This run uses the ASAP7 PDK with modified .lib files. The gates' delay, capacitance and power values were changed, so the results differ from those of the original ASAP7. The other PDK files (.lef, .gds, wire RC) are unchanged.

**src/rtl/irq_ctrl_pkg.sv**
```systemverilog
// Package for the interrupt controller: register offsets, register selector
// enum and packed register layouts shared by the decoder and the top level.
package irq_ctrl_pkg;

  localparam int unsigned DATA_W = 32;
  localparam int unsigned ADDR_W = 32;
  localparam int unsigned OFF_W  = 3;
  localparam int unsigned IDX_W  = 5;

  // Word offsets, i.e. addr[4:2]
  localparam logic [OFF_W-1:0] OFF_CR   = 3'd0;
  localparam logic [OFF_W-1:0] OFF_IER  = 3'd1;
  localparam logic [OFF_W-1:0] OFF_IPR  = 3'd2;
  localparam logic [OFF_W-1:0] OFF_ID   = 3'd3;
  localparam logic [OFF_W-1:0] OFF_TYPR = 3'd4;

  typedef enum logic [2:0] {
    IRQ_CTRL_CR,
    IRQ_CTRL_IER,
    IRQ_CTRL_IPR,
    IRQ_CTRL_ID,
    IRQ_CTRL_TYPR,
    IRQ_CTRL_NONE
  } irq_ctrl_reg_t;

  typedef struct packed {
    logic [30:0] rsvd;
    logic        gen;
  } cr_t;

  typedef struct packed {
    logic             valid;
    logic [25:0]      rsvd;
    logic [IDX_W-1:0] index;
  } id_t;

endpackage

```
**src/rtl/ibex_data_bus.sv**
```systemverilog
// Ibex-style data bus: request/grant address phase, rvalid response phase.
interface ibex_data_bus;
  logic        req;
  logic        gnt;
  logic        rvalid;
  logic        we;
  logic [3:0]  be;
  logic [31:0] addr;
  logic [31:0] wdata;
  logic [31:0] rdata;
  logic        err;

  modport master (
    output req, we, be, addr, wdata,
    input  gnt, rvalid, rdata, err
  );

  modport slave (
    input  req, we, be, addr, wdata,
    output gnt, rvalid, rdata, err
  );
endinterface

```
**src/rtl/irq_ctrl_offset_decoder.sv**
```systemverilog
// Bus front end for irq_ctrl: grants every request in the same cycle,
// returns rvalid one cycle later and maps the word offset to a register.
// Ports:
//   clk, rst_n  clock, async active-low reset
//   req         bus request
//   offset      word offset (addr[4:2])
//   gnt_c       combinational grant (= req)
//   rvalid      response valid, registered
//   reg_sel_c   decoded register selector
// TYPR decodes only when IRQ_CTRL_LEVEL_EN is defined.
module irq_ctrl_offset_decoder
  import irq_ctrl_pkg::*;
(
  input  logic             clk,
  input  logic             rst_n,
  input  logic             req,
  input  logic [OFF_W-1:0] offset,
  output logic             gnt_c,
  output logic             rvalid,
  output irq_ctrl_reg_t    reg_sel_c
);

  assign gnt_c = req;

  // Every granted access, read or write, gets exactly one response cycle
  always_ff @(posedge clk or negedge rst_n) begin
    if (!rst_n) begin
      rvalid <= 1'b0;
    end else begin
      rvalid <= req;
    end
  end

  // Offset to register selector; unmapped offsets select nothing
  always_comb begin
    reg_sel_c = IRQ_CTRL_NONE;
    case (offset)
      OFF_CR:   reg_sel_c = IRQ_CTRL_CR;
      OFF_IER:  reg_sel_c = IRQ_CTRL_IER;
      OFF_IPR:  reg_sel_c = IRQ_CTRL_IPR;
      OFF_ID:   reg_sel_c = IRQ_CTRL_ID;
`ifdef IRQ_CTRL_LEVEL_EN
      OFF_TYPR: reg_sel_c = IRQ_CTRL_TYPR;
`endif
      default:  reg_sel_c = IRQ_CTRL_NONE;
    endcase
  end

endmodule

```
**src/rtl/irq_ctrl.sv**
```systemverilog
// Interrupt controller: latches rising edges of peripheral irq lines into a
// pending register, masks them per source and drives one request to the core.
// Ports:
//   clk, rst_n  clock, async active-low reset
//   irq_src     peripheral irq lines (bit 0 = timer, highest priority)
//   irq         interrupt request to core (combinational from registers)
//   data_bus    ibex data bus slave: CR, IER, IPR (W1C), ID, [TYPR]
// Optional: IRQ_CTRL_LEVEL_EN adds TYPR at 0x10 for per-source level mode.
module irq_ctrl
  import irq_ctrl_pkg::*;
#(
  parameter int unsigned N_SRC = 8
) (
  input  logic             clk,
  input  logic             rst_n,
  input  logic [N_SRC-1:0] irq_src,
  output logic             irq,
  ibex_data_bus.slave      data_bus
);

  logic             gen_q;
  logic [N_SRC-1:0] ier_q;
  logic [N_SRC-1:0] ipr_q;
  logic [N_SRC-1:0] irq_src_q;
  logic [N_SRC-1:0] rise_c;
  logic [N_SRC-1:0] lvl_set_c;
  logic [N_SRC-1:0] w1c_c;
  logic [N_SRC-1:0] ipr_next_c;
  logic [N_SRC-1:0] active_c;
  logic [DATA_W-1:0] rdata_q;
  logic [DATA_W-1:0] rd_mux_c;
  logic             wr_c;
  logic             rd_c;
  logic             gnt_c;
  logic             rvalid;
  irq_ctrl_reg_t    reg_sel_c;
  cr_t              cr_c;
  id_t              id_c;
  logic             unused_bus;

  irq_ctrl_offset_decoder u_dec (
    .clk       (clk),
    .rst_n     (rst_n),
    .req       (data_bus.req),
    .offset    (data_bus.addr[4:2]),
    .gnt_c     (gnt_c),
    .rvalid    (rvalid),
    .reg_sel_c (reg_sel_c)
  );

  assign data_bus.gnt    = gnt_c;
  assign data_bus.rvalid = rvalid;
  assign data_bus.rdata  = rdata_q;
  assign data_bus.err    = 1'b0;

  // Byte enables and address bits outside the word offset play no part
  assign unused_bus = ^{data_bus.be, data_bus.addr[ADDR_W-1:5],
                        data_bus.addr[1:0], data_bus.wdata};

  assign wr_c = data_bus.req & data_bus.we;
  assign rd_c = data_bus.req & ~data_bus.we;

  assign rise_c = irq_src & ~irq_src_q;
  assign w1c_c  = (wr_c && reg_sel_c == IRQ_CTRL_IPR) ? data_bus.wdata[N_SRC-1:0]
                                                       : '0;

`ifdef IRQ_CTRL_LEVEL_EN
  logic [N_SRC-1:0] typr_q;

  // Level sources re-pend every cycle the line is high
  assign lvl_set_c = typr_q & irq_src;

  always_ff @(posedge clk or negedge rst_n) begin
    if (!rst_n) begin
      typr_q <= '0;
    end else if (wr_c && reg_sel_c == IRQ_CTRL_TYPR) begin
      typr_q <= data_bus.wdata[N_SRC-1:0];
    end
  end
`else
  assign lvl_set_c = '0;
`endif

  // Set beats clear: a new rise in the W1C cycle keeps the bit pending
  assign ipr_next_c = (ipr_q & ~w1c_c) | rise_c | lvl_set_c;
  assign active_c   = ipr_q & ier_q;
  assign irq        = gen_q & (|active_c);

  // Control and pending state
  always_ff @(posedge clk or negedge rst_n) begin
    if (!rst_n) begin
      gen_q     <= 1'b0;
      ier_q     <= '0;
      ipr_q     <= '0;
      irq_src_q <= '0;
    end else begin
      irq_src_q <= irq_src;
      ipr_q     <= ipr_next_c;
      if (wr_c && reg_sel_c == IRQ_CTRL_CR) begin
        gen_q <= data_bus.wdata[0];
      end
      if (wr_c && reg_sel_c == IRQ_CTRL_IER) begin
        ier_q <= data_bus.wdata[N_SRC-1:0];
      end
    end
  end

  // Priority encoder: lowest active index wins, scanned from the top down
  always_comb begin
    id_c = '0;
    for (int i = N_SRC - 1; i >= 0; i--) begin
      if (active_c[i]) begin
        id_c.valid = 1'b1;
        id_c.index = IDX_W'(i);
      end
    end
  end

  always_comb begin
    cr_c      = '0;
    cr_c.gen  = gen_q;
  end

  // Read data selection
  always_comb begin
    rd_mux_c = '0;
    case (reg_sel_c)
      IRQ_CTRL_CR:   rd_mux_c = DATA_W'(cr_c);
      IRQ_CTRL_IER:  rd_mux_c = DATA_W'(ier_q);
      IRQ_CTRL_IPR:  rd_mux_c = DATA_W'(ipr_q);
      IRQ_CTRL_ID:   rd_mux_c = DATA_W'(id_c);
`ifdef IRQ_CTRL_LEVEL_EN
      IRQ_CTRL_TYPR: rd_mux_c = DATA_W'(typr_q);
`endif
      default:       rd_mux_c = '0;
    endcase
  end

  // Read data is captured on the granted read and held otherwise
  always_ff @(posedge clk or negedge rst_n) begin
    if (!rst_n) begin
      rdata_q <= '0;
    end else if (rd_c) begin
      rdata_q <= rd_mux_c;
    end
  end

endmodule

```
**src/flat_wrapper.sv**
```systemverilog
// flat-port wrapper written by rule: the top's interface ports become plain ports
module irq_ctrl_flat import irq_ctrl_pkg::*;
#(
  parameter int unsigned N_SRC = 8
)
  (clk, rst_n, irq_src, irq, data_bus_req, data_bus_we, data_bus_be, data_bus_addr, data_bus_wdata, data_bus_gnt, data_bus_rvalid, data_bus_rdata, data_bus_err);
  ibex_data_bus data_bus_i ();
  input  logic clk;
  input  logic rst_n;
  input  logic [N_SRC-1:0] irq_src;
  output logic irq;
  input wire logic [$bits(data_bus_i.req)-1:0] data_bus_req;
  input wire logic [$bits(data_bus_i.we)-1:0] data_bus_we;
  input wire logic [$bits(data_bus_i.be)-1:0] data_bus_be;
  input wire logic [$bits(data_bus_i.addr)-1:0] data_bus_addr;
  input wire logic [$bits(data_bus_i.wdata)-1:0] data_bus_wdata;
  output wire logic [$bits(data_bus_i.gnt)-1:0] data_bus_gnt;
  output wire logic [$bits(data_bus_i.rvalid)-1:0] data_bus_rvalid;
  output wire logic [$bits(data_bus_i.rdata)-1:0] data_bus_rdata;
  output wire logic [$bits(data_bus_i.err)-1:0] data_bus_err;
  assign data_bus_i.req = data_bus_req;
  assign data_bus_i.we = data_bus_we;
  assign data_bus_i.be = data_bus_be;
  assign data_bus_i.addr = data_bus_addr;
  assign data_bus_i.wdata = data_bus_wdata;
  assign data_bus_gnt = data_bus_i.gnt;
  assign data_bus_rvalid = data_bus_i.rvalid;
  assign data_bus_rdata = data_bus_i.rdata;
  assign data_bus_err = data_bus_i.err;
  irq_ctrl #(.N_SRC(N_SRC)) u_core (.clk(clk), .rst_n(rst_n), .irq_src(irq_src), .irq(irq), .data_bus(data_bus_i));
endmodule
```
**config.mk**
```make
export PLATFORM = asap7
export DESIGN_NAME = irq_ctrl_flat
export DESIGN_NICKNAME = d
export VERILOG_FILES = /design/src/rtl/irq_ctrl_pkg.sv /design/src/rtl/ibex_data_bus.sv /design/src/rtl/irq_ctrl_offset_decoder.sv /design/src/rtl/irq_ctrl.sv /design/src/flat_wrapper.sv
export SDC_FILE = /design/constraint.sdc
export NUM_CORES = 1
export LEC_CHECK = 0
export BUFFER_PORTS_ARGS = -buffer_cell BUFx3_ASAP7_75t_R
export CAP_MARGIN = 25
export CORE_MARGIN = 1
export CORE_UTILIZATION = 42
export CORNER = TC
export DETAILED_ROUTE_END_ITERATION = 6
export PLACE_DENSITY = 0.83
export SLEW_MARGIN = 20
export SYNTH_ARGS = -nofsm -noshare
export SYNTH_HDL_FRONTEND = slang
export SYNTH_SLANG_ARGS = --single-unit
export TC_NLDM_LIB_FILES = /design/modified/asap7sc7p5t_AO_RVT_TT_nldm_211120.lib /design/modified/asap7sc7p5t_INVBUF_RVT_TT_nldm_220122.lib /design/modified/asap7sc7p5t_OA_RVT_TT_nldm_211120.lib /design/modified/asap7sc7p5t_SIMPLE_RVT_TT_nldm_211120.lib /design/modified/asap7sc7p5t_SEQ_RVT_TT_nldm_220123.lib
```
**constraint.sdc**
```tcl
# times in ps, capacitances in fF
create_clock -name clk -period 245 [get_ports clk]
set_input_delay 24.5 -clock clk [delete_from_list [all_inputs] [get_ports clk]]
set_output_delay 24.5 -clock clk [all_outputs]
set_load 5 [all_outputs]
```
**asap7_excerpts/config.mk**
```make
# Some lines of asap7/config.mk
# A value set with ?= is a default, which the design's own settings replace.
export DONT_USE_CELLS          = *x1p*_ASAP7* *xp*_ASAP7*
export DONT_USE_CELLS          += SDF* ICG*
export IO_PLACER_H             ?= M4
export IO_PLACER_V             ?= M5
export MIN_ROUTING_LAYER       ?= M2
export MIN_CLK_ROUTING_LAYER   ?= M4
export MAX_ROUTING_LAYER       ?= M7
```
**asap7_excerpts/tech.lef**
```lef
# Some lines of asap7/lef/asap7_tech_1x_201209.lef
LAYER M2
  TYPE ROUTING ;
  DIRECTION HORIZONTAL ;
  WIDTH 0.018 ;
  PITCH 0.045 0.036 ;
END M2
LAYER M3
  TYPE ROUTING ;
  DIRECTION VERTICAL ;
  PITCH 0.036 ;
  WIDTH 0.018 ;
END M3
LAYER M4
  TYPE ROUTING ;
  DIRECTION HORIZONTAL ;
  PITCH 0.048 ;
  WIDTH 0.024 ;
END M4
LAYER M5
  TYPE ROUTING ;
  DIRECTION VERTICAL ;
  PITCH 0.048 ;
  WIDTH 0.024 ;
END M5
LAYER M6
  TYPE ROUTING ;
  DIRECTION HORIZONTAL ;
  PITCH 0.064 ;
  WIDTH 0.032 ;
END M6
LAYER M7
  TYPE ROUTING ;
  DIRECTION VERTICAL ;
  PITCH 0.064 ;
  WIDTH 0.032 ;
  TYPE ROUTING ;
  DIRECTION VERTICAL ;
END M7
# Some lines of asap7/lef/asap7sc7p5t_28_R_1x_220121a.lef
SITE asap7sc7p5t
  CLASS CORE ;
  SIZE 0.054 BY 0.270 ;
END asap7sc7p5t
```
**asap7_excerpts/setRC.tcl**
```tcl
# Some lines of asap7/setRC.tcl
# Resistance in kohm and capacitance in fF, per um of wire. Final timing uses extracted values instead.
set_layer_rc -layer M2 -resistance 4.62311E-02 -capacitance 1.84542E-01
set_layer_rc -layer M3 -resistance 3.63251E-02 -capacitance 1.53955E-01
set_layer_rc -layer M4 -resistance 2.03083E-02 -capacitance 1.89434E-01
set_layer_rc -layer M5 -resistance 1.93005E-02 -capacitance 1.71593E-01
set_layer_rc -layer M6 -resistance 1.18619E-02 -capacitance 1.76146E-01
set_layer_rc -layer M7 -resistance 1.25311E-02 -capacitance 1.47030E-01
set_wire_rc -signal -resistance 3.23151E-02 -capacitance 1.73323E-01
set_wire_rc -clock -resistance 5.13971E-02 -capacitance 1.44549E-01
```
**asap7_excerpts/modified/cells.lib**
```liberty
/* modified .lib (not the original values) */
/* An excerpt, not the whole library; the values are the modified ones that the flow read. It holds,
   for a selection of cell families, the type with the most instances after synthesis of run 1. It
   also covers part of the worst setup path after layout of run 1. Delay tables are given for some
   arcs of that path, cut to the rows and columns near its slews and loads. Where several tables fit
   an arc's edges, the slowest sets its delay; tables that set no delay on this path are left out.
   Further tables are examples, with their first few index points only. Units and nominal
   conditions, the same in each file, are given once. Everything else is left out. */
/* /design/modified/asap7sc7p5t_AO_RVT_TT_nldm_211120.lib (modified) */
library (asap7sc7p5t_AO_RVT_TT_nldm_211120) {
  delay_model : table_lookup;
  capacitive_load_unit (1,ff);
  leakage_power_unit : "1pW";
  time_unit : "1ps";
  voltage_unit : "1V";
  nom_voltage : 0.7;
  lu_table_template (delay_template_7x7_x1) {
    variable_1 : input_net_transition;
    variable_2 : total_output_net_capacitance;
  }
  power_lut_template (power_template_7x7_x1) {
    variable_1 : input_transition_time;
    variable_2 : total_output_net_capacitance;
  }
  cell (AO21x1_ASAP7_75t_R) {
    area : 0.08748;
    leakage_power () {
      value : 87.3598;
    }
    pin (Y) {
      direction : output;
      function : "(A1 * A2) + (B)";
      timing () {
        related_pin : "A1";
        timing_sense : positive_unate;
        timing_type : combinational;
        cell_rise (delay_template_7x7_x1) {
          index_1 ("5, 10");
          index_2 ("0.72, 1.44");
          values ( \
            "15.8188, 18.9236", \
            "16.8699, 19.9732" \
          );
        }
      }
      internal_power () {
        related_pin : "B";
        when : "(!A1 * !A2)";
        rise_power (power_template_7x7_x1) {
          index_1 ("5, 10, 20");
          index_2 ("0.72, 1.44");
          values ( \
            "0.174855, 0.181868", \
            "0.167658, 0.174275", \
            "0.160606, 0.166183" \
          );
        }
      }
    }
    pin (A1) {
      direction : input;
      capacitance : 0.539344;
    }
    pin (A2) {
      direction : input;
      capacitance : 0.552919;
    }
    pin (B) {
      direction : input;
      capacitance : 0.553615;
    }
  }
}
/* /design/modified/asap7sc7p5t_INVBUF_RVT_TT_nldm_220122.lib (modified) */
library (asap7sc7p5t_INVBUF_RVT_TT_nldm_211120) {
  lu_table_template (delay_template_7x7_x1) {
    variable_1 : input_net_transition;
    variable_2 : total_output_net_capacitance;
  }
  power_lut_template (power_template_7x7_x1) {
    variable_1 : input_transition_time;
    variable_2 : total_output_net_capacitance;
  }
  cell (BUFx2_ASAP7_75t_R) {
    area : 0.0729;
    leakage_power () {
      value : 114.598;
    }
    pin (Y) {
      direction : output;
      function : "A";
      internal_power () {
        related_pin : "A";
        rise_power (power_template_7x7_x1) {
          index_1 ("5, 10");
          index_2 ("1.44, 2.88, 5.76");
          values ( \
            "0.175531, 0.183925, 0.191505", \
            "0.171849, 0.179547, 0.188131" \
          );
        }
      }
    }
    pin (A) {
      direction : input;
      capacitance : 0.582364;
    }
  }
  cell (BUFx3_ASAP7_75t_R) {
    area : 0.08748;
    pin (Y) {
      direction : output;
      function : "A";
      timing () {
        related_pin : "A";
        timing_sense : positive_unate;
        timing_type : combinational;
        cell_rise (delay_template_7x7_x1) {
          index_1 ("5, 10, 20");
          index_2 ("2.88, 5.76, 11.52");
          values ( \
            "14.017, 17.3518, 23.5738", \
            "15.4074, 18.7402, 24.9692", \
            "17.9888, 21.2992, 27.4613" \
          );
        }
      }
    }
    pin (A) {
      direction : input;
      capacitance : 0.686253;
    }
  }
  cell (INVx1_ASAP7_75t_R) {
    area : 0.04374;
    leakage_power () {
      value : 28.6489;
    }
    pin (Y) {
      direction : output;
      function : "!A";
      timing () {
        related_pin : "A";
        timing_sense : negative_unate;
        timing_type : combinational;
        cell_rise (delay_template_7x7_x1) {
          index_1 ("5, 10");
          index_2 ("0.72, 1.44");
          values ( \
            "5.31851, 7.57776", \
            "6.69851, 8.94424" \
          );
        }
      }
    }
    pin (A) {
      direction : input;
      capacitance : 0.681921;
    }
  }
}
/* /design/modified/asap7sc7p5t_OA_RVT_TT_nldm_211120.lib (modified) */
library (asap7sc7p5t_OA_RVT_TT_nldm_211120) {
  lu_table_template (delay_template_7x7_x1) {
    variable_1 : input_net_transition;
    variable_2 : total_output_net_capacitance;
  }
  cell (OA211x2_ASAP7_75t_R) {
    area : 0.11664;
    pin (Y) {
      direction : output;
      function : "(A1 * B * C) + (A2 * B * C)";
      timing () {
        related_pin : "B";
        timing_sense : positive_unate;
        timing_type : combinational;
        when : "(A1 * A2 * C)";
        cell_fall (delay_template_7x7_x1) {
          index_1 ("10, 20");
          index_2 ("1.44, 2.88");
          values ( \
            "44.9392, 49.8713", \
            "48.9657, 53.874" \
          );
        }
      }
    }
    pin (A1) {
      direction : input;
      capacitance : 0.512497;
    }
    pin (A2) {
      direction : input;
      capacitance : 0.542753;
    }
    pin (B) {
      direction : input;
      capacitance : 0.413503;
    }
    pin (C) {
      direction : input;
      capacitance : 0.424677;
    }
  }
  cell (OA21x2_ASAP7_75t_R) {
    area : 0.10206;
    leakage_power () {
      value : 104.915;
    }
    pin (Y) {
      direction : output;
      function : "(A1 * B) + (A2 * B)";
    }
    pin (A1) {
      direction : input;
      capacitance : 0.582418;
    }
    pin (A2) {
      direction : input;
      capacitance : 0.614136;
    }
    pin (B) {
      direction : input;
      capacitance : 0.601287;
    }
  }
}
/* /design/modified/asap7sc7p5t_SIMPLE_RVT_TT_nldm_211120.lib (modified) */
library (asap7sc7p5t_SIMPLE_RVT_TT_nldm_211120) {
  lu_table_template (delay_template_7x7_x1) {
    variable_1 : input_net_transition;
    variable_2 : total_output_net_capacitance;
  }
  cell (AND3x1_ASAP7_75t_R) {
    area : 0.08748;
    leakage_power () {
      value : 66.5016;
    }
    pin (Y) {
      direction : output;
      function : "(A * B * C)";
    }
    pin (A) {
      direction : input;
      capacitance : 0.86694;
    }
    pin (B) {
      direction : input;
      capacitance : 0.812932;
    }
    pin (C) {
      direction : input;
      capacitance : 0.811866;
    }
  }
  cell (AND3x2_ASAP7_75t_R) {
    area : 0.10206;
    pin (Y) {
      direction : output;
      function : "(A * B * C)";
      timing () {
        related_pin : "A";
        timing_sense : positive_unate;
        timing_type : combinational;
        cell_fall (delay_template_7x7_x1) {
          index_1 ("10, 20, 40");
          index_2 ("1.44, 2.88, 5.76");
          values ( \
            "20.8888, 24.2552, 30.1261", \
            "24.9429, 28.2731, 34.1043", \
            "31.6199, 35.0313, 41.0604" \
          );
        }
      }
    }
    pin (A) {
      direction : input;
      capacitance : 0.867973;
    }
    pin (B) {
      direction : input;
      capacitance : 0.809683;
    }
    pin (C) {
      direction : input;
      capacitance : 0.858648;
    }
  }
  cell (NAND2x1_ASAP7_75t_R) {
    area : 0.08748;
    leakage_power () {
      value : 102.184;
    }
    pin (Y) {
      direction : output;
      function : "(!A) + (!B)";
      timing () {
        related_pin : "A";
        timing_sense : negative_unate;
        timing_type : combinational;
        cell_rise (delay_template_7x7_x1) {
          index_1 ("5, 10");
          index_2 ("0.72, 1.44");
          values ( \
            "11.2073, 14.4086", \
            "13.0599, 16.3663" \
          );
        }
      }
    }
    pin (A) {
      direction : input;
      capacitance : 1.23773;
    }
    pin (B) {
      direction : input;
      capacitance : 1.23791;
    }
  }
  cell (NOR2x1_ASAP7_75t_R) {
    area : 0.08748;
    leakage_power () {
      value : 51.6996;
    }
    pin (Y) {
      direction : output;
      function : "(!A * !B)";
      timing () {
        related_pin : "B";
        timing_sense : negative_unate;
        timing_type : combinational;
        cell_rise (delay_template_7x7_x1) {
          index_1 ("5, 10, 20, 40");
          index_2 ("0.72, 1.44, 2.88");
          values ( \
            "9.28852, 12.6141, 19.0605", \
            "10.9762, 14.3842, 20.7608", \
            "13.874, 17.8825, 24.434", \
            "17.7134, 23.0677, 31.4825" \
          );
        }
      }
    }
    pin (A) {
      direction : input;
      capacitance : 1.14155;
    }
    pin (B) {
      direction : input;
      capacitance : 1.15959;
    }
  }
  cell (OR4x1_ASAP7_75t_R) {
    area : 0.10206;
    leakage_power () {
      value : 67.5084;
    }
    pin (Y) {
      direction : output;
      function : "(A) + (B) + (C) + (D)";
      timing () {
        related_pin : "A";
        timing_sense : positive_unate;
        timing_type : combinational;
        cell_rise (delay_template_7x7_x1) {
          index_1 ("5, 10");
          index_2 ("0.72, 1.44");
          values ( \
            "15.521, 19.0465", \
            "17.4701, 20.979" \
          );
        }
      }
    }
    pin (A) {
      direction : input;
      capacitance : 0.858492;
    }
    pin (B) {
      direction : input;
      capacitance : 0.794671;
    }
    pin (C) {
      direction : input;
      capacitance : 0.788799;
    }
    pin (D) {
      direction : input;
      capacitance : 0.816814;
    }
  }
  cell (TIEHIx1_ASAP7_75t_R) {
    area : 0.04374;
    leakage_power () {
      value : 0.640088;
    }
    pin (H) {
      direction : output;
      function : "1";
    }
  }
}
/* /design/modified/asap7sc7p5t_SEQ_RVT_TT_nldm_220123.lib (modified) */
library (asap7sc7p5t_SEQ_RVT_TT_nldm_220123) {
  lu_table_template (delay_template_7x7) {
    variable_1 : input_net_transition;
    variable_2 : total_output_net_capacitance;
  }
  power_lut_template (passive_power_template_7x1) {
    variable_1 : input_transition_time;
  }
  cell (DFFASRHQNx1_ASAP7_75t_R) {
    area : 0.37908;
    leakage_power () {
      value : 210.645;
    }
    pin (QN) {
      direction : output;
      function : "IQN";
      timing () {
        related_pin : "CLK";
        timing_sense : non_unate;
        timing_type : rising_edge;
        cell_fall (delay_template_7x7) {
          index_1 ("20, 40");
          index_2 ("1.44, 2.88");
          values ( \
            "68.2743, 78.0907", \
            "74.3925, 84.2118" \
          );
        }
      }
    }
    pin (CLK) {
      direction : input;
      capacitance : 0.462899;
      internal_power () {
        when : "(!D * !RESETN * !SETN * !QN)";
        rise_power (passive_power_template_7x1) {
          index_1 ("5, 10, 20");
          values ( \
            "0.317747, 0.314289, 0.308481" \
          );
        }
      }
    }
    pin (D) {
      direction : input;
      capacitance : 0.561679;
    }
    pin (RESETN) {
      direction : input;
      capacitance : 0.73979;
    }
    pin (SETN) {
      direction : input;
      capacitance : 1.07945;
    }
    ff (IQN,IQNN) {
      clear : "!SETN";
      clocked_on : "CLK";
      next_state : "!D";
      preset : "!RESETN";
    }
  }
}
```
Results with the modified .lib:
## Yosys cells after proc, flatten, opt, wreduce, memory -nomap -nowiden

Cells that the tools add are included.

| word-level totals | value |
|---|---|
| logic and storage cells | 47 |
| flip-flop bits (word level) | 58 |
| output and inout port bits | 36 |

| operators by class | value |
|---|---|
| bitwise logic cells | 10 |
| muxes and demuxes | 19 |
| reduce and logical (&&, ||, !) cells | 6 |
| equality and inequality tests | 6 |

Operators with widths:

| operator | number |
|---|---|
| 32-bit case mux with 4 select lines | 1 |
| 8-bit bitwise AND | 3 |
| 3-bit two-way mux | 8 |
| 8-bit inverter | 2 |
| 3-bit by 2-bit equality test with 1-bit output, second input constant | 4 |
| 3-bit case mux with 4 select lines | 1 |
| 1-bit two-way mux | 8 |
| 8-bit two-way mux | 1 |
| 8-bit OR | 1 |
| 8-bit OR reduction | 1 |
| 3-bit by 1-bit equality test with 1-bit output, second input constant | 2 |
| 3-bit zero test | 2 |
| 1-bit bitwise AND | 3 |
| 1-bit logical AND | 3 |
| 1-bit inverter | 1 |

## Longest topological paths before layout

Gate-level depths: netlist of run 1.

| depth | value |
|---|---|
| depth in word-level cells | 10 |
| mapped depth | 6 |

## Hierarchy

Synthesis of run 1 repeated with hierarchy kept, for this count alone.

| second synthesis, totals | value |
|---|---|
| cells, all modules | 185 |
| area, all modules | 27.017 um^2 |

Modules (own cells, without submodules):

| module | cells an instance | area each (um^2) | times used |
|---|---|---|---|
| irq_ctrl | 177 | 26.025 | 1 |
| irq_ctrl_offset_decoder | 8 | 0.991 | 1 |

## Worst setup path before layout of run 1

No wires, ideal clock.

| timing path | value |
|---|---|
| kind | register -> output |
| start | register u_core.ipr_q[5] |
| end | output port irq |
| path buffers | 0 |
| slack | -12.4 ps |
| stages on the path, launching flop included | 5 |
| data arrival time | 232.9 ps |
| path through | DFFASRHQNx1 OA22x2 OA211x2 AND3x1 NOR2x1 |

| between the ends | value |
|---|---|
| word-level cells in the longest chain between the ends | 3 |

RTL lines:

| element | RTL line | text |
|---|---|---|
| start, declared | irq_ctrl.sv:23 | `logic [N_SRC-1:0] ipr_q;` |
| start signal, assigned | irq_ctrl.sv:98 | `ipr_q <= ipr_next_c;` |
| 8-bit bitwise AND | irq_ctrl.sv:86 | `assign active_c = ipr_q & ier_q;` |
| 8-bit OR reduction | irq_ctrl.sv:87 | `assign irq = gen_q & (\|active_c);` |
| 1-bit bitwise AND | irq_ctrl.sv:87 |  |
| end, declared | flat_wrapper.sv:11 | `output logic irq;` |

No other way between the ends.

## Final worst setup path of run 1

| timing path | value |
|---|---|
| start | register u_core.ipr_q[4] |
| end | output port irq |

Same word-level chain as after synthesis.

## Cells and area after synthesis of run 1, for the excerpt's cell types

Instances and area:

| cell type | number | total area (um^2) |
|---|---|---|
| DFFASRHQNx1 | 35 | 13.268 |
| BUFx2 | 26 | 1.895 |
| AO21x1 | 21 | 1.837 |
| INVx1 | 18 | 0.787 |
| NOR2x1 | 11 | 0.962 |
| OA21x2 | 9 | 0.919 |
| NAND2x1 | 7 | 0.612 |
| OA211x2 | 5 | 0.583 |
| OR4x1 | 5 | 0.510 |
| AND3x1 | 2 | 0.175 |
| BUFx3 | 1 | 0.087 |
| TIEHIx1 | 1 | 0.044 |
| types not in the excerpt (17) | 39 | 4.943 |
| all cells | 180 | 26.623 |

## Cell delays on the worst setup path of the routed design of run 1

Loads are pin plus wire capacitance. Wire resistance can move a delay away from a plain table lookup.

| start of the path | value |
|---|---|
| kind | register -> output |
| clock arrival at the launching flip-flop | 42.1 ps |

Arc by arc:

| cell type | timing arc | edges | input wire delay (ps) | input transition (ps) | fanout | load capacitance (fF) | arc delay (ps) |
|---|---|---|---|---|---|---|---|
| DFFASRHQNx1 | CLK->QN | rise->fall | 0.0 | 29.3 | 2 | 1.61 | 72.2 |
| OA22x2 | B2->Y | fall->fall | 0.2 | 31.5 | 2 | 1.42 | 41.8 |
| OA211x2 | B->Y | fall->fall | 0.1 | 14.7 | 2 | 1.89 | 48.3 |
| AND3x2 | A->Y | fall->fall | 0.2 | 20.9 | 2 | 2.66 | 27.9 |
| NOR2x1 | B->Y | fall->rise | 0.3 | 15.3 | 1 | 0.74 | 12.6 |
| BUFx3 | A->Y | rise->rise | 0.1 | 16.5 | 1 | 5.16 | 19.4 |

| end of the path | value |
|---|---|
| data arrival time | 265.8 ps |
| data required time | 220.5 ps |
| slack | -45.3 ps |

Results with the modified .lib:
==> results of run 1 <==
[cell usage after synthesis (all sizes together)]
master	instances	area share, %
AND5	2	1.5
AOI22	2	1.1
INV	18	3.0
OR3	3	1.0
OR4	5	1.9
AOI21	9	3.9
OA22	2	1.1
OA211	5	2.2
AND4	2	0.82
AO221	2	1.1
BUF	31	9.3
AO21	21	6.9
DFFASRHQN	35	50
OR2	2	0.66
AND2	1	0.33
TIEHI	1	0.16
OAI22	8	4.4
TIELO	1	0.16
AND3	2	0.66
NAND2	7	2.3
OA21	9	3.5
NOR2	12	4.2
[layer usage]
metal	wire length (µm)	up-vias	global-route usage (%)
M1	-	769	-
M2	185	1052	13.37
M3	243	118	12.76
M4	51	32	2.999
M5	26	0	2.614
M6	0	0	0
M7	0	-	0
[worst paths after layout]
| check | cells past startpoint | slack, ps | to | startpoint |
|---|---|---|---|---|
| worst max register to register | 5 | -10 | u_core.data_bus.rdata[2] | u_core.ipr_q[4] |
| worst min-delay path | 3 | 6 | u_core.ier_q[3] | data_bus_wdata[3] |
| worst max-delay path | 5 | -45 | irq | u_core.ipr_q[4] |
| worst min register to register | 1 | 58 | u_core.ipr_q[2] | u_core.irq_src_q[2] |
| min in group asynchronous | 3 | 12 | u_core.ipr_q[6] | rst_n |
| max in group asynchronous | 3 | 200 | u_core.ier_q[0] | rst_n |
[layout by cell type (no fill, tap or decap), types with 5 or more instances in the layout]
cell type | Yosys | routed
AO21x1 | 21 | 21
AOI21x1 | 9 | 9
BUFx2 | 26 | 41
BUFx3 | 1 | 49
DFFASRHQNx1 | 35 | 35
INVx1 | 18 | 18
NAND2x1 | 7 | 7
NOR2x1 | 11 | 11
OA211x2 | 5 | 5
OA21x2 | 9 | 9
OAI22x1 | 8 | 8
OR4x1 | 5 | 5
TIEHIx1 | 1 | 35
TIELOx1 | 1 | 24
[cells by family after synthesis]
family,after synthesis,share of synthesized area [%]
and+or+nand+nor,36,13.42
other,2,0.3286
DFF,35,49.84
AOI/OAI and AO/OA,58,24.15
buffers and inverters,49,12.27
[worst min-delay path, cell delays in order]
cell and delay [ps]:
BUFx2 12, BUFx3 13, AO21x1 18
[sequential cells by signal (all words and copies together), names as in the netlist]
signal / cells
u_core.data_bus.rdata: 9
u_core.ier_q: 8
u_core.ipr_q: 8
u_core.irq_src_q: 8
u_core.gen_q: 1
u_core.u_dec.rvalid: 1
[timing repair]
item / CTS / global route
endpoints found under the hold margin: 58 / 3
hold buffers: 33 / 3
endpoints found under the setup margin: 1 / 2
pin swaps: 1 / 1
setup buffers: 0 / 1
resized for setup: 1 / 0
[layout make-up]
type | count | area (µm²)
inverters | 18 | 0.7873
fillers | 356 | 25.27
flip-flops and latches | 35 | 13.27
clock buffers | 8 | 1.210
repair buffers | 85 | 6.911
tie cells | 59 | 2.581
multi-input cells | 94 | 10.02
well taps | 58 | 1.691
[report_power, final]
part	internal [W]	switching, W	total, W
Sequential	0.000197	0.0000121	0.000209
Combinational	0.0000932	0.0000885	0.000182
Clock	0.0000938	0.0000622	0.000156
Total	0.000384	0.000163	0.000547
[metrics by stage]
stage                     instance area (µm²)  utilization [%]
after floorplan                         29.12                -
after global placement                  32.53            52.69
after detailed placement                32.53            52.69
after CTS                               36.16            58.57
after global routing                    36.46            59.07
final                                   36.46            59.07
==> impl_metrics.csv, run 1 <==
group,metric,value,unit
status,status,"complete, but fails checks",
status,violations,"setup timing",
grt,grt_pass1_vias,1916,
clocking,h-tree-depth,2,
worst_setup_path,path_cells,"OA22x2 -> OA211x2 -> AND3x2 -> NOR2x1 -> BUFx3",
sta,slew_violations,0,
die,fp.coreArea,61.73,µm²
sta,hold_violations,0,
sta,maxSlewHeadroom,62.56,%
worst_setup_path,worstPathRequired,221,ps
routing,ant_nets,0,
sta,finalSetupViolations,2,
yosys,syn_area,26.62,µm²
yosys,synth_seq_area_share,49.84,%
worst_setup_path,path_delay_family,"compound AO/OA/AOI/OAI gates",
power,p_leak,19.11,nW
placement,portBuffers,34,
power,peakVddDrop,3.206,mV
clocking,clock_path_buffers,2,
placement,gp_congestion,0.5189,
worst_setup_path,end_kind,"primary output",
placement,post-place-ws,2.139,ps
power,power,0.0005470,W
placement,dp_hpwl,382.4,µm
cells_and_area,drive_gt1_share,39.13,%
worst_setup_path,slowest_stage,"DFFASRHQNx1",
clocking,numCtsBuffers,5,
clocking,clock-sinks,35,
sta,finClkSkew,4.215,ps
hold_path,hold_path.class,"in2reg",
routing,via_count,1971,
sta,worst_pin_slew,119.8,ps
worst_setup_path,cp_num_buf_inv,1,
worst_setup_path,worstSetupPathType,"reg2out",
worst_setup_path,cp.arrival,266,ps
yosys,synth_area_per_cell,0.1479,µm²
die,num_rows,29,
die,die_y,9.961,µm
clocking,cts_tree,"built",
yosys,ys_ff_latch,35,
routing,drt-vias-per-instance,5.521,
worst_setup_path,max_stage_delay,72,ps
cells_and_area,n_antenna_cell,0,
routing,totalWireLength,506,µm
die,die_area,99.22,µm²
sta,rsz0062_at_grt,"yes",
sta,finalWorstSetupSlack,-45.29,ps
routing,drc,0,
routing,first_iter_violations,11,
clocking,clk_pin_slew,29,ps
routing,dr.pass1.iters,2,
die,ioPinCount,116,
cells_and_area,syn2layout_area_growth,36.97,%
yosys,yosysWarnings,1,
routing,avgRoutedWirePerCell,1.417,µm
grt,grt.overflow.total,0,
clocking,cts_root_buf,"BUFx2",
sta,fmax,3445,MHz
clocking,clkLatencyLatePin,42,ps
placement,placedCellCount,312,
die,fp.dieW,9.961,µm
cells_and_area,fin_nets,378,
die,start_util,43.13,%
power,p_per_area,15000,mW/mm²
sta,fin_crit_sh,118.5,%
sta,whs,6.105,ps
flow_run,maxCapViolations,0,
sta,fin_crit,290.3,ps
grt,grt_use_total,6.468,%
cells_and_area,stdcell_count,357,
worst_setup_path,start_kind,"flop",
worst_setup_path,worstPathMaxFanout,2,
grt,grt_pass1_wl,834,µm
grt,grt_max_degree,36,
yosys,synth_cells,180,
sta,tns,-54.92,ps
yosys,yosysUniqueCellTypes,29,
Power figures use the tool's default switching activity.
==> run 2, diff against run 1 <==
--- a/config.mk
+++ b/config.mk
@@ -7,11 +7,13 @@
 export LEC_CHECK = 0
 export BUFFER_PORTS_ARGS = -buffer_cell BUFx3_ASAP7_75t_R
 export CAP_MARGIN = 25
+export CELL_PAD_IN_SITES_DETAIL_PLACEMENT = 0
+export CELL_PAD_IN_SITES_GLOBAL_PLACEMENT = 1
 export CORE_MARGIN = 1
-export CORE_UTILIZATION = 42
+export CORE_UTILIZATION = 31
 export CORNER = TC
 export DETAILED_ROUTE_END_ITERATION = 6
-export PLACE_DENSITY = 0.83
+export PLACE_DENSITY = 0.82
 export SLEW_MARGIN = 20
 export SYNTH_ARGS = -nofsm -noshare
 export SYNTH_HDL_FRONTEND = slang
Results with the modified .lib:
==> impl_metrics.csv, run 2 (synthesized netlist as in run 1, its figures left out) <==
group,metric,value,unit
flow_run,maxCapViolations,0,
sta,maxSlewHeadroom,62.40,%
sta,fmax,3486,MHz
grt,grt_pass1_vias,1912,
routing,totalWireLength,493,µm
clocking,clock-sinks,35,
worst_setup_path,cp.arrival,262,ps
worst_setup_path,ff2ff_setup_slack,2,ps
hold_path,hold_path.class,"in2reg",
die,die_y,11.27,µm
worst_setup_path,r2r_end,"u_core.data_bus.rdata[2]",
grt,grt_use_total,5.034,%
worst_setup_path,reg2reg_from,"u_core.ipr_q[4]",
sta,finalWorstSetupSlack,-41.87,ps
routing,drc,0,
routing,via_count,1893,
sta,fin_crit_sh,117.1,%
hold_path,hold_path_depth,3,
clocking,clk_pin_slew,25,ps
routing,drt-vias-per-instance,5.229,
clocking,clkLatencyLatePin,40,ps
worst_setup_path,worstSetupPathType,"reg2out",
sta,worst_pin_slew,120.3,ps
worst_setup_path,start_kind,"flop",
worst_setup_path,path_cells,"OA22x2 -> OA211x2 -> AND3x2 -> NOR2x1 -> BUFx3",
power,intPower,0.0003430,W
power,peakVddDrop,2.926,mV
sta,fin_crit,286.9,ps
cells_and_area,final_core_util,42.47,%
clocking,h-tree-depth,2,
sta,rsz0062_at_grt,"yes",
power,switching_share,31.12,%
power,p_sw,0.0001550,W
status,violations,"setup timing",
placement,portBuffers,34,
cells_and_area,syn2layout_area_growth,35.21,%
sta,finalSetupViolations,1,
clocking,numCtsBuffers,5,
die,ioPinCount,116,
sta,hold_violations,0,
sta,tns,-41.87,ps
die,die_area,126.9,µm²
hold_path,hp-start,"irq_src[3]",
sta,finClkSkew,3.390,ps
worst_setup_path,end_kind,"primary output",
worst_setup_path,slowest_stage,"DFFASRHQNx1",
cells_and_area,final_cell_mix,"BUFx3 (49), BUFx2 (37), DFFASRHQNx1 (35), TIEHIx1 (35), TIELOx1 (24)",
sta,slew_violations,0,
power,p_comb_share,36.6,%
cells_and_area,fin_nets,374,
cells_and_area,n_antenna_cell,0,
clocking,cts_root_buf,"BUFx2",
power,p_per_area,13830,mW/mm²
die,num_rows,34,
cells_and_area,final_common_cell,"BUFx3",
routing,ant_nets,0,
die,fp.coreArea,84.77,µm²
worst_setup_path,max_stage_delay,69,ps
clocking,cts_tree,"built",
worst_setup_path,worstPathMaxFanout,2,
worst_setup_path,reg2reg_depth,4,
hold_path,worstHoldEndpoint,"u_core.irq_src_q[3]",
cells_and_area,drive_gt1_share,38.10,%
worst_setup_path,crit_start,"u_core.ipr_q[4]",
die,start_util,31.41,%
placement,gp_congestion,0.5279,
placement,dp_hpwl,388.4,µm
power,p_leak,18.15,nW
grt,grt_max_degree,36,
power,power,0.0004980,W
routing,avgRoutedWirePerCell,1.362,µm
clocking,clock_path_buffers,2,
cells_and_area,largest_reg_flops,9,
routing,dr.pass1.iters,2,
worst_setup_path,worstPathRequired,221,ps
status,status,"complete, but fails checks",
grt,grt_pass1_wl,816,µm
power,pwr-share-clk,21.5,%
power,p_seq_share,41.9,%
die,fp.dieW,11.27,µm
routing,first_iter_violations,35,
grt,grt.overflow.total,0,
run 2: cell types whose count changed in the layout (fill, tap and decap cells not counted), sizes merged:
| cell | previous run | this run |
|---|---|---|
| BUF | 93 | 88 |
run 2: cell type report:
type / instances / area, µm²
Fill cell: 464 / 48.77
Multi-Input combinational cell: 94 / 10.02
Timing Repair Buffer: 81 / 6.619
Sequential cell: 35 / 13.27
Inverter: 18 / 0.7873
Clock buffer: 7 / 0.7436
Tie cell: 59 / 2.581
Tap cell: 68 / 1.983
run 2: worst max-delay path by stage:
stage	end	slack [ps]
final	irq	-42
after global routing	irq	-51
after CTS	irq	-44
after detailed placement	irq	0.4
after global placement	irq	0.8
after floorplan	irq	-12
run 2: power by group through the flow:
stage | Sequential, W | Combinational (W) | Clock [W]
2_1_floorplan | 0.000221 | 0.000125 | 0
3_3_place_gp | 0.000213 | 0.000173 | 0
3_5_place_dp | 0.000214 | 0.000173 | 0
4_1_cts | 0.000209 | 0.000182 | 0.000109
5_1_grt | 0.000210 | 0.000190 | 0.000113
6_report | 0.000209 | 0.000182 | 0.000107
run 2: stage by stage:
stage | worst slack, ps | area [µm²] | instances | hold slack [ps]
floorplan | -12.37 | 29.12 | 237 | 1.644
global placement | 0.7792 | 32.91 | 323 | 25.46
detailed placement | 0.4362 | 32.91 | 323 | 25.54
CTS | -43.90 | 35.71 | 358 | 1.576
global route | -50.78 | 36.00 | 362 | 0.5235
finish | -41.87 | 36.00 | 362 | 3.254
run 2: repair_timing:
item / 4_1_cts / 5_1_grt
pin swaps: 1 / 2
hold buffers: 28 / 4
setup endpoints to repair: 1 / 2
endpoints found under the hold margin: 58 / 4
setup buffers: 0 / 0
resized for setup: 1 / 0
run 2: metal layers:
layer  share of wire, %  routed length [µm]  up-vias  GRT usage, %
M5                  5.5                  27        0         1.944
M7                    0                   0        -             0
M6                    0                   0        0             0
M2                   40                 196     1009         10.98
M4                  8.9                  44       31         2.809
M3                   45                 224       93         9.194
M1                    -                   -      760             -
run 2: worst max-delay path: cells and delay by family, from the launching register on:
| family | cells | cell delay (ps) |
|---|---|---|
| compound gates | 2 | 91 |
| flops | 1 | 69 |
| simple gates | 2 | 41 |
| buf+inv | 1 | 20 |
==> run 3, diff against run 2 <==
--- a/config.mk
+++ b/config.mk
@@ -8,14 +8,16 @@
 export BUFFER_PORTS_ARGS = -buffer_cell BUFx3_ASAP7_75t_R
 export CAP_MARGIN = 25
 export CELL_PAD_IN_SITES_DETAIL_PLACEMENT = 0
-export CELL_PAD_IN_SITES_GLOBAL_PLACEMENT = 1
+export CELL_PAD_IN_SITES_GLOBAL_PLACEMENT = 2
 export CORE_MARGIN = 1
-export CORE_UTILIZATION = 31
+export CORE_UTILIZATION = 25
 export CORNER = TC
 export DETAILED_ROUTE_END_ITERATION = 6
-export PLACE_DENSITY = 0.82
+export PLACE_DENSITY = 0.83
 export SLEW_MARGIN = 20
 export SYNTH_ARGS = -nofsm -noshare
 export SYNTH_HDL_FRONTEND = slang
+export SYNTH_HIERARCHICAL = 1
+export SYNTH_MINIMUM_KEEP_SIZE = 0
 export SYNTH_SLANG_ARGS = --single-unit
 export TC_NLDM_LIB_FILES = /design/modified/asap7sc7p5t_AO_RVT_TT_nldm_211120.lib /design/modified/asap7sc7p5t_INVBUF_RVT_TT_nldm_220122.lib /design/modified/asap7sc7p5t_OA_RVT_TT_nldm_211120.lib /design/modified/asap7sc7p5t_SIMPLE_RVT_TT_nldm_211120.lib /design/modified/asap7sc7p5t_SEQ_RVT_TT_nldm_220123.lib
Results with the modified .lib:
==> impl_metrics.csv, run 3 <==
group,metric,value,unit
status,status,"complete, but fails checks",
status,violations,"setup timing",
yosys,syn_area,27.02,µm²
clocking,numCtsBuffers,5,
die,ioPinCount,116,
hold_path,hold_path.class,"in2reg",
yosys,synth_area_per_cell,0.1460,µm²
routing,ant_nets,0,
worst_setup_path,end_kind,"primary output",
placement,gp_congestion,0.5164,
routing,totalWireLength,512,µm
sta,worst_pin_slew,123.2,ps
routing,first_iter_violations,23,
sta,fin_crit,292.1,ps
grt,grt.overflow.total,0,
yosys,synth_cells,185,
worst_setup_path,worstSetupPathType,"reg2out",
cells_and_area,final_common_cell,"BUFx3",
worst_setup_path,worstPathMaxFanout,2,
die,fp.coreArea,106.4,µm²
yosys,yosysWarnings,34,
cells_and_area,n_antenna_cell,0,
power,p_per_area,13410,mW/mm²
routing,via_count,1987,
cells_and_area,final_core_util,35.17,%
sta,hold_violations,0,
grt,grt_pass1_vias,1920,
die,die_y,12.40,µm
die,fp.dieW,12.40,µm
yosys,ys_ff_latch,35,
worst_setup_path,worstPathRequired,221,ps
routing,drt-vias-per-instance,5.161,
worst_setup_path,start_kind,"flop",
placement,portBuffers,34,
clocking,clock_path_buffers,2,
placement,dp_hpwl,408.7,µm
clocking,h-tree-depth,2,
clocking,cts_tree,"built",
clocking,cts_root_buf,"BUFx2",
yosys,synth_top_cells_by_count,"DFFASRHQNx1 (35), BUFx2 (27), INVx1 (21)",
routing,avgRoutedWirePerCell,1.330,µm
die,start_util,25.40,%
routing,drc,0,
grt,grt_max_degree,36,
sta,slew_violations,0,
grt,grt_use_total,4.284,%
sta,finalSetupViolations,1,
power,peakVddDrop,3.057,mV
yosys,synth_area_leaders,"DFFASRHQNx1 (49%), BUFx2 (7.3%), AO21x1 (6.5%)",
clocking,clkLatencyLatePin,41,ps
cells_and_area,final_cell_mix,"BUFx3 (56), BUFx2 (40), DFFASRHQNx1 (35), TIEHIx1 (35), TIELOx1 (24)",
placement,place_area,33.96,µm²
die,die_area,153.6,µm²
yosys,synth_top_area_share,49.11,%
grt,grt_pass1_wl,852,µm
flow_run,maxCapViolations,0,
sta,fin_crit_sh,119.2,%
sta,tns,-47.07,ps
yosys,yosysMostFrequentCell,"DFFASRHQNx1",
sta,finalWorstSetupSlack,-47.07,ps
clocking,clk_pin_slew,27,ps
cells_and_area,design_area,37.41,µm²
routing,wl_m4,44,µm
yosys,synth_top_cell_by_area,"DFFASRHQNx1",
worst_setup_path,cp.arrival,268,ps
cells_and_area,fin_nets,388,
sta,fmax,3424,MHz
die,num_rows,38,
yosys,synth_seq_area_share,49.11,%
clocking,clock-sinks,35,
routing,dr.pass1.iters,3,
yosys,ys_async_sr_fraction,100.0,%
sta,rsz0062_at_grt,"yes",
routing,wl_m2,202,µm
yosys,synth_top_flop_cell,"DFFASRHQNx1",
cells_and_area,drive_gt1_share,40.45,%
sta,maxSlewHeadroom,61.50,%
cells_and_area,largest_reg_flops,9,
cells_and_area,syn2layout_area_growth,38.48,%
routing,dr_wl_m3,236,µm
yosys,yosysUniqueCellTypes,31,
power,p_leak,19.69,nW
sta,finClkSkew,3.684,ps
## run 3: cell types whose count changed after synthesis, moves of 2 or more
cell | previous run | this run
AO21x2 | 0 | 2
BUFx6f | 1 | 4
BUFx4f | 3 | 0
INVx1 | 18 | 21
## run 3: worst max-delay path: stages, from the launching register on
cell and delay (ps):
DFFASRHQNx1 71, OA22x2 43, OA211x2 50, AND3x2 29, NOR2x1 13, BUFx3 19
## run 3: path summary, 6_finish.rpt
| kind | to | cells after the start | slack [ps] | from |
|---|---|---|---|---|
| worst max register to register | u_core/data_bus.rdata[2] | 4 | 2 | u_core/ipr_q[4] |
| min in group asynchronous | u_core/data_bus.rdata[6] | 3 | 14 | rst_n |
| worst min register to register | u_core/ipr_q[1] | 1 | 61 | u_core/irq_src_q[1] |
| max in group asynchronous | u_core/ier_q[1] | 3 | 197 | rst_n |
| worst min-delay path | u_core/irq_src_q[1] | 3 | 2 | irq_src[1] |
| worst max-delay path | irq | 5 | -47 | u_core/ipr_q[4] |
## run 3: cells by family after synthesis
group                  count (synthesis)  synth area share (%)
flip-flops                            35                 49.11
buffers and inverters                 53                 13.06
AND/OR/NAND/NOR                       37                 14.03
other                                  3                0.4857
AO/OA/AOI/OAI                         57                 23.31
## run 3: routing by layer
| metal | vias to the layer above | GRT usage (%) | part of all wire, % |
|---|---|---|---|
| M3 | 91 | 8.256 | 46 |
| M6 | 0 | 0 | 0 |
| M5 | 0 | 1.688 | 5.5 |
| M7 | - | 0 | 0 |
| M4 | 36 | 2.026 | 8.6 |
| M2 | 1072 | 9.170 | 39 |
| M1 | 788 | - | - |
## run 3: area by class of cell
| type | count | area [µm²] |
|---|---|---|
| tap | 76 | 2.216 |
| clock buffer | 7 | 0.7436 |
| timing repair buffer | 91 | 7.450 |
| fill | 553 | 68.96 |
| tie | 59 | 2.581 |
| sequential | 35 | 13.27 |
| multi-input combinational | 94 | 10.10 |
| inverter | 22 | 0.9769 |
| clock inverter | 1 | 0.07290 |
## run 3: power by group
part / leakage [nW] / switching [W] / internal [W] / total (W)
sequential: 4.68 / 0.0000107 / 0.000194 / 0.000205
combinational: 14.2 / 0.0000892 / 0.0000955 / 0.000185
clock: 0.788 / 0.0000579 / 0.0000542 / 0.000112
## run 3: repair_timing
action / in CTS / in global routing
resized for setup: 0 / 0
endpoints found under the hold margin: 59 / 4
pin swaps: 1 / 0
endpoints found under the setup margin: 1 / 2
setup buffers: 1 / 0
hold buffers: 31 / 4
## run 3: metrics by stage
step           hold WS [ps]  cells  power [W]  setup WS [ps]
3_5_place_dp          25.37    341  0.0003862         0.8555
3_3_place_gp          25.46    341  0.0003852          2.496
6_report              2.433    385  0.0005019         -47.07
5_1_grt              0.1259    385  0.0005177         -53.56
2_1_floorplan         1.644    241  0.0003441         -11.09
4_1_cts              0.2247    381  0.0005040         -47.99
